$ cat config.mk
export PLATFORM = ihp-sg13g2
export DESIGN_NAME = colour_sequence_gen
export DESIGN_NICKNAME = d
export VERILOG_FILES = /design/src/rtl/colour_sequence_gen_pkg.sv /design/src/rtl/colour_sequence_gen_lfsr16.sv /design/src/rtl/colour_sequence_gen.sv
export SDC_FILE = /design/constraint.sdc
export NUM_CORES = 1
export LEC_CHECK = 0
export BUFFER_PORTS_ARGS = -buffer_cell sg13g2_buf_4
export CORE_UTILIZATION = 55
export CTS_CLUSTER_DIAMETER = 30
export CTS_CLUSTER_SIZE = 4
export DETAILED_ROUTE_END_ITERATION = 12
export PLACE_DENSITY_LB_ADDON = 0.05
export SLEW_MARGIN = 5
export SYNTH_ARGS = -nofsm -noshare
export SYNTH_HDL_FRONTEND = slang
export SYNTH_SLANG_ARGS = --single-unit
export TNS_END_PERCENT = 100
$ cat constraint.sdc
create_clock -name clock -period 2.3 [get_ports clock]
set_clock_uncertainty 0.1 [all_clocks]
set_input_delay 0.345 -clock clock [delete_from_list [all_inputs] [get_ports clock]]
set_output_delay 0.345 -clock clock [all_outputs]
set_load 0.02 [all_outputs]
$ cat src/rtl/colour_sequence_gen_pkg.sv
// Shared definitions for the colour sequence generator: colour codes,
// size defaults, LFSR constants and the FSM state type.
package colour_sequence_gen_pkg;

  localparam logic [3:0] BLACK  = 4'h0;
  localparam logic [3:0] GREEN  = 4'h1;
  localparam logic [3:0] RED    = 4'h2;
  localparam logic [3:0] BLUE   = 4'h4;
  localparam logic [3:0] YELLOW = 4'h8;

  localparam int         DEFAULT_MAX_LEN   = 8;
  localparam logic [6:0] LEVEL_MAX         = 7'd99;
  localparam logic [15:0] LFSR_MASK         = 16'hB400;
  localparam logic [15:0] LFSR_DEFAULT_SEED = 16'hACE1;

  typedef enum logic {
    ST_IDLE,
    ST_FILL
  } state_t;

  // Rotate a one-hot colour left by one position; YELLOW wraps to GREEN.
  function automatic logic [3:0] rotl_colour(input logic [3:0] c);
    return {c[2:0], c[3]};
  endfunction

endpackage

$ cat src/rtl/colour_sequence_gen_lfsr16.sv
// 16-bit Galois LFSR, free-running on every clock, loaded with seed on reset.
module lfsr16
  import colour_sequence_gen_pkg::*;
(
  input  logic        clock,
  input  logic        reset,
  input  logic [15:0] seed,
  output logic [15:0] value
);

  logic [15:0] r_value;

  always_ff @(posedge clock) begin
    if (reset) begin
      r_value <= seed;
    end else if (r_value[0]) begin
      r_value <= {1'b0, r_value[15:1]} ^ LFSR_MASK;
    end else begin
      r_value <= {1'b0, r_value[15:1]};
    end
  end

  assign value = r_value;

endmodule

$ cat src/rtl/colour_sequence_gen.sv
// Generates a random colour sequence for a memory game, one slot per cycle.
// state   | meaning
// ST_IDLE | sequence stable, ready=1, accepts newGame/nextLevel
// ST_FILL | writing slot r_slot, requests ignored, ready=0
module colour_sequence_gen
  import colour_sequence_gen_pkg::*;
#(
  parameter int          MAX_LEN   = DEFAULT_MAX_LEN,
  parameter int          START_LEN = 3,
  parameter logic [15:0] SEED      = LFSR_DEFAULT_SEED
) (
  input  logic                 clock,
  input  logic                 reset,
  input  logic                 newGame,
  input  logic                 nextLevel,
  output logic [4*MAX_LEN-1:0] coloursequence,
  output logic [3:0]           seqLength,
  output logic [6:0]           level,
  output logic                 ready
);

  localparam logic [15:0] SEED_EFF    = (SEED == 16'h0) ? LFSR_DEFAULT_SEED : SEED;
  localparam logic [3:0]  MAX_LEN_L   = 4'(MAX_LEN);
  localparam logic [3:0]  START_LEN_L = 4'(START_LEN);
  localparam logic [3:0]  LAST_SLOT   = 4'(MAX_LEN - 1);

  state_t               r_state;
  state_t               w_state_nxt;
  logic                 w_start_game;
  logic                 w_start_level;
  logic [3:0]           r_slot;
  logic [3:0]           r_len;
  logic [6:0]           r_level;
  logic [4*MAX_LEN-1:0] r_seq;
  logic [3:0]           r_prev1;
  logic [3:0]           r_prev2;
  logic [15:0]          w_lfsr;
  logic                 w_unused_lfsr;
  logic [3:0]           w_cand;
  logic                 w_triple;
  logic [3:0]           w_colour;

  lfsr16 u_lfsr (
    .clock (clock),
    .reset (reset),
    .seed  (SEED_EFF),
    .value (w_lfsr)
  );

  assign w_unused_lfsr = ^w_lfsr[15:2];

  always_ff @(posedge clock) begin
    if (reset) begin
      r_state <= ST_IDLE;
    end else begin
      r_state <= w_state_nxt;
    end
  end

  always_comb begin
    w_state_nxt   = r_state;
    w_start_game  = 1'b0;
    w_start_level = 1'b0;
    ready         = 1'b0;
    case (r_state)
      ST_IDLE: begin
        ready = 1'b1;
        if (newGame) begin
          w_start_game = 1'b1;
          w_state_nxt  = ST_FILL;
        end else if (nextLevel) begin
          w_start_level = 1'b1;
          w_state_nxt   = ST_FILL;
        end
      end
      ST_FILL: begin
        if (r_slot == LAST_SLOT) begin
          w_state_nxt = ST_IDLE;
        end
      end
      default: w_state_nxt = ST_IDLE;
    endcase
  end

  always_ff @(posedge clock) begin
    if (reset) begin
      r_level <= 7'd0;
      r_len   <= 4'd0;
      r_slot  <= 4'd0;
    end else if (w_start_game) begin
      r_level <= 7'd1;
      r_len   <= START_LEN_L;
      r_slot  <= 4'd0;
    end else if (w_start_level) begin
      r_level <= (r_level >= LEVEL_MAX) ? LEVEL_MAX : r_level + 7'd1;
      r_len   <= (r_len >= MAX_LEN_L) ? MAX_LEN_L : r_len + 4'd1;
      r_slot  <= 4'd0;
    end else if (r_state == ST_FILL) begin
      r_slot  <= r_slot + 4'd1;
    end
  end

  always_comb begin
    w_cand = GREEN;
    case (w_lfsr[1:0])
      2'd0:    w_cand = GREEN;
      2'd1:    w_cand = RED;
      2'd2:    w_cand = BLUE;
      default: w_cand = YELLOW;
    endcase
  end

  // r_prev1/r_prev2 hold the two slots written just before r_slot in this fill.
  assign w_triple = (r_slot >= 4'd2) && (w_cand == r_prev1) && (w_cand == r_prev2);
  assign w_colour = (r_slot < r_len) ? (w_triple ? rotl_colour(w_cand) : w_cand) : BLACK;

  always_ff @(posedge clock) begin
    if (reset) begin
      r_seq   <= '0;
      r_prev1 <= BLACK;
      r_prev2 <= BLACK;
    end else if (r_state == ST_FILL) begin
      for (int i = 0; i < MAX_LEN; i++) begin
        if (r_slot == 4'(i)) begin
          r_seq[4*i +: 4] <= w_colour;
        end
      end
      r_prev2 <= r_prev1;
      r_prev1 <= w_colour;
    end
  end

  assign coloursequence = r_seq;
  assign seqLength      = r_len;
  assign level          = r_level;

endmodule
==> reports/summary.txt, run 1 <==
Clock Path Buffers - 2
Worst Tran Pin Value - 0.362 ns
wire per inst - 21.4 um
Psw - 0.000433 W
share of cells above drive strength 1 - 14.6%
Setup Crit Path Kind - flop to flop
CTS tree - done
Initial Util - 57.6%
clock latency at the later pin of the worst-skew pair - 0.33 ns
Slew HR - 85.6%
status - finished with violations
global-route wire length before repair - 17400 um
routed vias/inst - 5.39
Flop pwr share - 63.4%
Root Buffer - buf_4
gr usage total - 7.81%
Metal3 global-route usage - 12.0%
Mean Syn Cell Area - 17.4 um^2
sw frac - 15.9%
largest net degree at the start of global routing - 17
minimum clock period - 1.77 ns
maximum VDD drop - 3.92 mV
critical path fanouts, max - 8
Area growth syn-to-layout - 25.0%
Fin. Hold Viols - 0
height of the die - 141 um
post-CTS repair timing setup buffer count - 0
Lkg Pwr - 232 nW
Congestion Overflow GR - 0
max-fanout violation count - 1
register area share after synthesis - 56.8%
Syn Std Cell Area - 0.00621 mm^2
# setup viols final - 0
n_taps - 0
first-pass iteration count of the detailed router - 4
post-synth cell types - 36
failing checks - fanout limit
Critical Path RT - 2.41 ns
FF+latch count, synth - 72
HPWL Detailed - 8440 um
power share of the combinational group - 4.9%
vias in the first global route - 2774
setup ws final - 0.532 ns
n_diodes - 0
GPL Wtd Cong - 0.481
CTS clk-pin slew, worst paths - 0.03 ns
RSZ-0062 raised after global routing - no
cell count after synthesis - 356
clk sinks - 72
port bufs - 47
Metal4 Resource Use GR - 0.140%
Crit. End Element - flop
final setup TNS - 0 ns
# DRC - 0
# H-tree levels - 4
Die ar. - 0.0199 mm^2
Critical Path AT - 1.88 ns
GRT busiest layer - Metal2
fmax - 0.566 GHz
Synth Warn # - 1
MaxCap Viol Count - 0
FF-to-FF setup slack - 0.53 ns
Inserted Clock Buffers - 17
WL final - 10700 um
type of the tightest min-delay check - input port to flop
max-slew violations - 0
overall via count from detail_route - 2694
Core Rows - 27
fin nets - 498
worst slack, placed - 0.572 ns
Int Power - 0.00230 W
die width - 141 um
Initial DRC Count - 161
Final Cycle Share - 76.9%
Global Route Metal2 Usage - 20.1%
Clock Power Share - 31.7%
CP startpoint kind - flop
Core Region - 0.0108 mm^2
initial antenna violation count - 0
P per Cell Area - 352 mW/mm^2
CTS Hold Bufs - 0
Final ANT Viol Nets - 0
# IOs - 48
cts repair resizes - 0
[power groups by stage]
| stage | Clock [W] | Combinational [W] | Sequential (W) |
|---|---|---|---|
| floorplan | 0 | 0.0000951 | 0.00175 |
| global placement | 0 | 0.000130 | 0.00175 |
| detailed placement | 0 | 0.000133 | 0.00175 |
| CTS | 0.000885 | 0.000133 | 0.00173 |
| global route | 0.000941 | 0.000152 | 0.00173 |
| finish | 0.000866 | 0.000135 | 0.00173 |
[cell usage after synthesis]
| cell type | n | share of area, % |
|---|---|---|
| or2_2 | 1 | 0.18 |
| nor2b_1 | 16 | 2.3 |
| buf_4 | 3 | 0.70 |
| a21oi_1 | 28 | 4.1 |
| nand3_1 | 7 | 1.0 |
| or3_1 | 1 | 0.20 |
| tiehi | 1 | 0.12 |
| nand2b_2 | 1 | 0.23 |
| inv_1 | 8 | 0.70 |
| o21ai_1 | 26 | 3.8 |
| nand3b_1 | 1 | 0.20 |
| a21oi_2 | 1 | 0.23 |
| a21o_1 | 16 | 3.3 |
| buf_2 | 1 | 0.15 |
| and4_1 | 1 | 0.23 |
| xor2_1 | 3 | 0.70 |
| inv_8 | 1 | 0.29 |
| buf_1 | 7 | 0.82 |
| nor2_1 | 41 | 4.8 |
| and3_1 | 1 | 0.20 |
| nand2b_1 | 7 | 1.0 |
| a221oi_1 | 2 | 0.47 |
| xnor2_1 | 7 | 1.6 |
| nand2_1 | 41 | 4.8 |
| a22oi_1 | 5 | 0.87 |
| mux2_2 | 1 | 0.32 |
| nor2_2 | 1 | 0.18 |
| nand4_1 | 5 | 0.88 |
| nor3_1 | 6 | 0.88 |
| dfrbpq_1 | 72 | 57 |
| and2_1 | 27 | 3.9 |
| nand2_2 | 2 | 0.35 |
| or3_2 | 1 | 0.23 |
| or2_1 | 8 | 1.2 |
| mux2_1 | 2 | 0.58 |
| buf_8 | 4 | 1.5 |
[cell usage in the layout (no fill, tap or decap), types with 2 or more instances in the layout]
master,instances
nand2_2,2
nor2_1,41
nand2b_1,7
a21oi_1,28
xnor2_1,7
a21o_1,16
inv_1,16
buf_8,16
buf_4,48
a22oi_1,5
or2_1,8
and2_1,27
buf_1,16
nand3_1,7
tiehi,72
nor2b_1,16
nor3_1,6
nand4_1,5
mux2_1,2
dfrbpq_1,72
xor2_1,3
nand2_1,41
o21ai_1,26
a221oi_1,2
[stage by stage]
| stage | util (%) | area (um^2) | power (W) | std cells | hold slack [ns] |
|---|---|---|---|---|---|
| 3_3_place_gp | 67.9 | 7320 | 0.00188 | 475 | 0.150 |
| 3_5_place_dp | 67.9 | 7320 | 0.00188 | 475 | 0.153 |
| 5_1_grt | 72.0 | 7760 | 0.00283 | 500 | 0.141 |
| 2_1_floorplan | - | 6720 | 0.00184 | 427 | 0.146 |
| 4_1_cts | 72.0 | 7760 | 0.00275 | 500 | 0.130 |
| 6_report | 72.0 | 7760 | 0.00273 | 500 | 0.142 |
[cells by family after synthesis]
kind of cell           count (synthesis)  share of synthesized area [%]
AO/OA/AOI/OAI                         78                           12.7
flip-flops                            72                           56.8
multiplexers                           3                          0.906
buffers and inverters                 24                           4.18
AND/OR/NAND/NOR                      168                           22.9
other                                  1                          0.117
XOR/XNOR                              10                           2.34
[final timing paths]
check,from,to,depth (start not counted)
max,u_lfsr.value[1],coloursequence[19],8
min,nextLevel,r_slot[3],4
max reg2reg,u_lfsr.value[1],coloursequence[19],8
min reg2reg,u_lfsr.value[2],u_lfsr.value[1],1
[final cells by class]
| class | instances | area, um^2 |
|---|---|---|
| clock buffers | 17 | 392 |
| clock inverters | 8 | 43.5 |
| fillers | 525 | 3020 |
| inverters | 9 | 61.7 |
| multi-input cells | 259 | 2410 |
| flip-flops and latches | 72 | 3530 |
| tie cells | 72 | 523 |
| repair buffers | 63 | 798 |
[worst max-delay path, stage by stage, from the launching register on]
cell	delay [ns]
dfrbpq_1	0.23
buf_1	0.25
inv_8	0.05
nor2_1	0.16
a22oi_1	0.19
or3_1	0.19
a21oi_2	0.16
buf_1	0.18
a21o_1	0.13
[state kept, by name (all words and copies together), names as in the netlist]
signal	count
r_prev2	4
seqLength	4
coloursequence	32
level	7
r_prev1	4
u_lfsr.value	16
r_slot	4
r_state	1
[per-layer routing]
metal | routed length (um) | vias to the layer above
Metal3 | 4590 | 79
Metal2 | 5600 | 1161
Metal5 | 0 | -
Metal4 | 512 | 0
Metal1 | - | 1454
(Power assumes the default switching activity.)
==> run 2, diff against run 1 <==
CORE_UTILIZATION = 52   (was 55)
clock period = 1.5 ns   (was 2.3 ns; I/O delays follow)
==> run 2 against run 1 <==
Hold slack got worse by 0.12 ns; sequential share of layout area is 0.88 points lower; the run still ends with fanout limit unresolved; highest routed layer is now Metal5; cell count up 3.2%; clock power rose by 54%.
==> reports/summary.txt, run 2 (synthesis gave the netlist of run 1 again) <==
sw frac - 16.1% (was 15.9%)
fin cells - 516 (was 500)
FF-to-FF setup slack - 0.08 ns (was 0.53 ns)
# IOs - 48 (unchanged)
Lkg Pwr - 272 nW (was 232 nW)
HPWL Detailed - 8640 um (was 8440 um)
first-pass iteration count of the detailed router - 4 (unchanged)
Initial DRC Count - 192 (was 161)
PnR Total Power - 0.00422 W (was 0.00273 W)
n_diodes - 0 (unchanged)
Initial Util - 53.8% (was 57.6%)
Worst Hold Margin - 0.0175 ns (was 0.142 ns)
CTS clk-pin slew, worst paths - 0.03 ns (about the same)
RR Startpoint - r_prev1[3] (was u_lfsr.value[1])
power share of the combinational group - 5.4% (was 4.9%)
Worst Hold End - r_state (was r_slot[3])
RSZ-0062 raised after global routing - yes (was no)
max FFs per register - 32 (unchanged)
highest-count cells in the layout ignoring fill and taps - tiehi, dfrbpq_1, buf_4 (was dfrbpq_1, tiehi, buf_4)
Psw - 0.000678 W (was 0.000433 W)
maximum VDD drop - 5.11 mV (was 3.92 mV)
Critical Path RT - 1.60 ns (was 2.41 ns)
GPL Wtd Cong - 0.488 (was 0.481)
WL final - 11200 um (was 10700 um)
Worst Tran Pin Value - 0.304 ns (was 0.362 ns)
max-slew violations - 0 (unchanged)
global-route wire length before repair - 18400 um (was 17400 um)
largest net degree at the start of global routing - 17 (unchanged)
fmax - 0.706 GHz (was 0.566 GHz)
clk sinks - 72 (unchanged)
Setup Crit Path Kind - flop to flop (unchanged)
Flop pwr share - 62.9% (was 63.4%)
n_taps - 0 (unchanged)
Int Power - 0.00354 W (was 0.00230 W)
failing checks - fanout limit (unchanged)
# H-tree levels - 4 (unchanged)
Critical Path AT - 1.51 ns (was 1.88 ns)
Congestion Overflow GR - 0 (unchanged)
P per Cell Area - 532 mW/mm^2 (was 352 mW/mm^2)
Core Region - 0.0115 mm^2 (was 0.0108 mm^2)
# setup viols final - 0 (unchanged)
clock latency at the later pin of the worst-skew pair - 0.33 ns (about the same)
Fin. Hold Viols - 0 (unchanged)
Cells after DPL - 487 (was 475)
vias in the first global route - 2889 (was 2774)
gr usage total - 7.83% (was 7.81%)
CTS tree - done (unchanged)
type of the tightest min-delay check - input port to flop (unchanged)
max-fanout violation count - 1 (unchanged)
Core Rows - 28 (was 27)
Reg2Reg Depth - 7 (was 8)
Final ANT Viol Nets - 0 (unchanged)
CP startpoint kind - flop (unchanged)
overall via count from detail_route - 2803 (was 2694)
Clock Power Share - 31.7% (about the same)
port bufs - 47 (unchanged)
Area growth syn-to-layout - 27.7% (was 25.0%)
final setup TNS - 0 ns (unchanged)
Hold Path Cell Cnt - 3 (was 4)
height of the die - 144 um (was 141 um)
Inserted Clock Buffers - 17 (unchanged)
# DRC - 0 (unchanged)
share of cells above drive strength 1 - 16.7% (was 14.6%)
Root Buffer - buf_4 (unchanged)
worst slack, placed - -0.0344 ns (was 0.572 ns)
routed vias/inst - 5.43 (was 5.39)
Crit. End Element - flop (unchanged)
fillcell total - 569 (was 525)
minimum clock period - 1.42 ns (was 1.77 ns)
status - finished with violations (unchanged)
die width - 144 um (was 141 um)
FF-to-FF End - coloursequence[30] (was coloursequence[19])
wire per inst - 21.8 um (was 21.4 um)
Final Cycle Share - 94.4% (was 76.9%)
Worst Hold Launch - nextLevel (unchanged)
fin nets - 514 (was 498)
commonest non-fill, non-tap cell in the layout - tiehi
initial antenna violation count - 0 (unchanged)
Slew HR - 87.9% (was 85.6%)
Clock Path Buffers - 2 (unchanged)
Die ar. - 0.0208 mm^2 (was 0.0199 mm^2)
critical path fanouts, max - 7 (was 8)
setup ws final - 0.0842 ns (was 0.532 ns)
MaxCap Viol Count - 0 (unchanged)
-- run 2: changes by cell type in the layout (fill, tap and decap cells not counted), moves of 3 or more --
| cell | previous run | this run |
|---|---|---|
| buf_2 | 0 | 4 |
| buf_1 | 16 | 26 |
| dfrbpq_2 | 0 | 3 |
| dfrbpq_1 | 72 | 69 |
-- run 2: how the worst max path moves through the flow --
stage                         start                 end  slack [ns]  depth (start not counted)
floorplan           u_lfsr.value[0]  coloursequence[13]        0.15                          7
global placement    u_lfsr.value[1]  coloursequence[22]        0.02                          6
detailed placement  u_lfsr.value[1]  coloursequence[30]       -0.03                          6
CTS                 u_lfsr.value[1]  coloursequence[20]       0.009                          7
global route        u_lfsr.value[1]  coloursequence[22]       -0.01                          7
finish                   r_prev1[3]  coloursequence[30]        0.08                          7
-- run 2: area by class of cell --
class,instances,area (um^2),share of cell area (%)
Tie cell,72,523,6.60
Timing Repair Buffer,79,945,11.9
Clock buffer,17,392,4.95
Sequential cell,72,3530,44.6
Clock inverter,8,43.5,0.550
Inverter,9,63.5,0.802
Multi-Input combinational cell,259,2420,30.6
-- run 2: timing repair --
item / 4_1_cts / 5_1_grt
gates resized for setup: 2 / 11
pin swaps: 1 / 5
endpoints found under the setup margin: 17 / 28
hold buffers: 0 / 0
cloned: 0 / 0
hold endpoints to repair: 0 / 0
setup buffers: 1 / 3
-- run 2: per-layer routing --
metal	GRT usage, %	vias to the layer above	wire [um]
Metal1	-	1488	-
Metal2	20.5	1245	6020
Metal3	11.9	67	4840
Metal4	0	3	360
Metal5	0	-	29
-- run 2: metrics by stage --
step,area [um^2],utilization (%)
after global routing,7920,68.7
after CTS,7860,68.2
final,7920,68.7
after detailed placement,7410,64.3
after floorplan,6720,-
after global placement,7410,64.3
-- run 2: critical path, stage by stage, from the launching register on --
cell and delay [ns]:
dfrbpq_1 0.21, or2_2 0.14, a22oi_1 0.12, nand4_1 0.11, buf_2 0.11, or3_2 0.16
a21o_2 0.22, o21ai_1 0.11
-- run 2: power groups by stage --
stage | clock network [W] | registers (W) | logic, W
floorplan | 0 | 0.00268 | 0.000146
global placement | 0 | 0.00268 | 0.000215
detailed placement | 0 | 0.00268 | 0.000218
CTS | 0.00137 | 0.00265 | 0.000219
global route | 0.00146 | 0.00265 | 0.000258
finish | 0.00133 | 0.00265 | 0.000230
==> run 3, diff against run 2 <==
CORE_UTILIZATION = 55   (was 52)
clock period = 1.6 ns   (was 1.5 ns; I/O delays follow)
==> run 3 against run 2 <==
The flow still finishes with violations (fanout limit); via count down 3.5%; sequential power down 6%; count of clock-buffer cells in the layout unchanged; cell count decreased by 1.4%; combinational power decreased by 11%; flip-flop and latch count stayed put; worst setup slack improved by 0.0075 ns; hold slack better by 0.019 ns; clock power down 6%; design area down 1.1%; utilization is 4.0 points higher; critical endpoint is now coloursequence[22]; largest cell class unchanged.
==> reports/summary.txt, run 3 (synthesis gave the netlist of run 1 again) <==
# setup viols final - 0 (unchanged)
overall via count from detail_route - 2705 (was 2803)
fin nets - 507 (was 514)
Final Cycle Share - 94.3% (was 94.4%)
Initial DRC Count - 133 (was 192)
minimum clock period - 1.51 ns (was 1.42 ns)
type of the tightest min-delay check - input port to flop (unchanged)
Slew HR - 89.8% (was 87.9%)
routed vias/inst - 5.31 (was 5.43)
CP startpoint kind - flop (unchanged)
Hold Path Cell Cnt - 3 (unchanged)
Area growth syn-to-layout - 26.3% (was 27.7%)
crit-path leading delay family - simple AND/OR/NAND/NOR gates (was compound AO/OA/AOI/OAI gates)
MaxCap Viol Count - 0 (unchanged)
Critical Path RT - 1.69 ns (was 1.60 ns)
Global Route Metal2 Usage - 20.1% (was 20.5%)
cts repair resizes - 0 (was 2)
maximum VDD drop - 7.37 mV (was 5.11 mV)
n_diodes - 0 (unchanged)
CTS tree - done (unchanged)
worst slack, placed - 0.0733 ns (was -0.0344 ns)
clock latency at the later pin of the worst-skew pair - 0.33 ns (about the same)
P per Cell Area - 504 mW/mm^2 (was 532 mW/mm^2)
fillcell total - 513 (was 569)
Die ar. - 0.0199 mm^2 (was 0.0208 mm^2)
# IOs - 48 (unchanged)
post-CTS repair timing setup buffer count - 0 (was 1)
Core Rows - 27 (was 28)
RSZ-0062 raised after global routing - no (was yes)
final setup TNS - 0 ns (unchanged)
setup ws final - 0.0917 ns (was 0.0842 ns)
n_taps - 0 (unchanged)
wire per inst - 20.9 um (was 21.8 um)
GPL Wtd Cong - 0.472 (was 0.488)
height of the die - 141 um (was 144 um)
Clock Path Buffers - 2 (unchanged)
gr usage total - 7.83% (about the same)
largest net degree at the start of global routing - 17 (unchanged)
failing checks - fanout limit (unchanged)
Fin. Hold Viols - 0 (unchanged)
Congestion Overflow GR - 0 (unchanged)
highest-count cells in the layout ignoring fill and taps - dfrbpq_1, tiehi, buf_4 (was tiehi, dfrbpq_1, buf_4)
# H-tree levels - 4 (unchanged)
Root Buffer - buf_4 (unchanged)
share of cells above drive strength 1 - 15.1% (was 16.7%)
Setup Crit Path Kind - flop to flop (unchanged)
fin cells - 509 (was 516)
Initial Util - 57.6% (was 53.8%)
multi-input logic area - 0.00241 mm^2 (was 0.00242 mm^2)
Core Region - 0.0108 mm^2 (was 0.0115 mm^2)
CP max-delay cell - dfrbpq_1 (was a21o_2)
clk sinks - 72 (unchanged)
global-route wire length before repair - 17500 um (was 18400 um)
max-fanout violation count - 1 (unchanged)
initial antenna violation count - 0 (unchanged)
critical path fanouts, max - 7 (unchanged)
Metal3 global-route usage - 12.0% (was 11.9%)
GRT busiest layer - Metal2 (unchanged)
Metal4 Resource Use GR - 0.140% (was 0%)
register area - 0.00353 mm^2 (about the same)
HPWL Detailed - 8270 um (was 8640 um)
Final ANT Viol Nets - 0 (unchanged)
vias in the first global route - 2840 (was 2889)
CTS clk-pin slew, worst paths - 0.03 ns (about the same)
cell count along the critical path - 6 (was 7)
port bufs - 47 (unchanged)
max FFs per register - 32 (unchanged)
CP Cell Sequence - nor2_2 -> mux2_2 -> nand4_1 -> or3_2 -> a21o_2 -> o21ai_1 (was or2_2 -> a22oi_1 -> nand4_1 -> buf_2 -> or3_2 -> a21o_2 -> o21ai_1)
# DRC - 0 (unchanged)
max-slew violations - 0 (unchanged)
first-pass iteration count of the detailed router - 4 (unchanged)
Lkg Pwr - 228 nW (was 272 nW)
Crit. End Element - flop (unchanged)
Reg2Reg Depth - 6 (was 7)
Worst Tran Pin Value - 0.256 ns (was 0.304 ns)
CTS Hold Bufs - 0 (unchanged)
fin area - 0.00783 mm^2 (was 0.00792 mm^2)
Critical path buffers and inverters - 0 (was 1)
Cells after DPL - 484 (was 487)
Inserted Clock Buffers - 17 (unchanged)
status - finished with violations (unchanged)
fmax - 0.663 GHz (was 0.706 GHz)
Post-DP Area - 0.00739 mm^2 (was 0.00741 mm^2)
die width - 141 um (was 144 um)
Critical Path AT - 1.60 ns (was 1.51 ns)
WL final - 10700 um (was 11200 um)
slowest cell delay on critical path - 0.24 ns (was 0.22 ns)
run 3: worst paths after layout:
kind	from	endpoint	slack (ns)
max	u_lfsr.value[0]	coloursequence[22]	0.09
min reg2reg	u_lfsr.value[15]	u_lfsr.value[14]	0.16
min	nextLevel	r_state	0.04
max reg2reg	u_lfsr.value[0]	coloursequence[22]	0.09
run 3: per-layer routing:
layer	wire length [um]	up-vias	share of wire (%)
Metal5	0	-	0
Metal4	228	0	2.1
Metal2	5920	1183	56
Metal1	-	1473	-
Metal3	4510	49	42
run 3: power breakdown:
part | switching (W) | total (W) | internal, W
logic | 0.000132 | 0.000205 | 0.0000736
registers | 0.0000166 | 0.00249 | 0.00247
clock network | 0.000486 | 0.00125 | 0.000767
total | 0.000635 | 0.00395 | 0.00331
run 3: metrics by stage:
stage / util, % / hold WS [ns] / total power [W]
2_1_floorplan: - / 0.146 / 0.00265
3_3_place_gp: 68.6 / 0.150 / 0.00271
3_5_place_dp: 68.6 / 0.155 / 0.00271
4_1_cts: 72.6 / 0.0254 / 0.00397
5_1_grt: 72.7 / 0.0329 / 0.00408
6_report: 72.7 / 0.0369 / 0.00395
run 3: cell type report:
type | count | share of cell area [%]
flip-flops and latches | 72 | 45.0
multi-input cells | 259 | 30.8
repair buffers | 72 | 11.1
tie cells | 72 | 6.67
clock buffers | 17 | 5.00
inverters | 9 | 0.811
clock inverters | 8 | 0.556
run 3: worst reg2reg max path: stages, from the launching register on:
cell,delay (ns)
dfrbpq_1,0.24
nor2_2,0.09
mux2_2,0.16
nand4_1,0.23
or3_2,0.23
a21o_2,0.21
o21ai_1,0.12
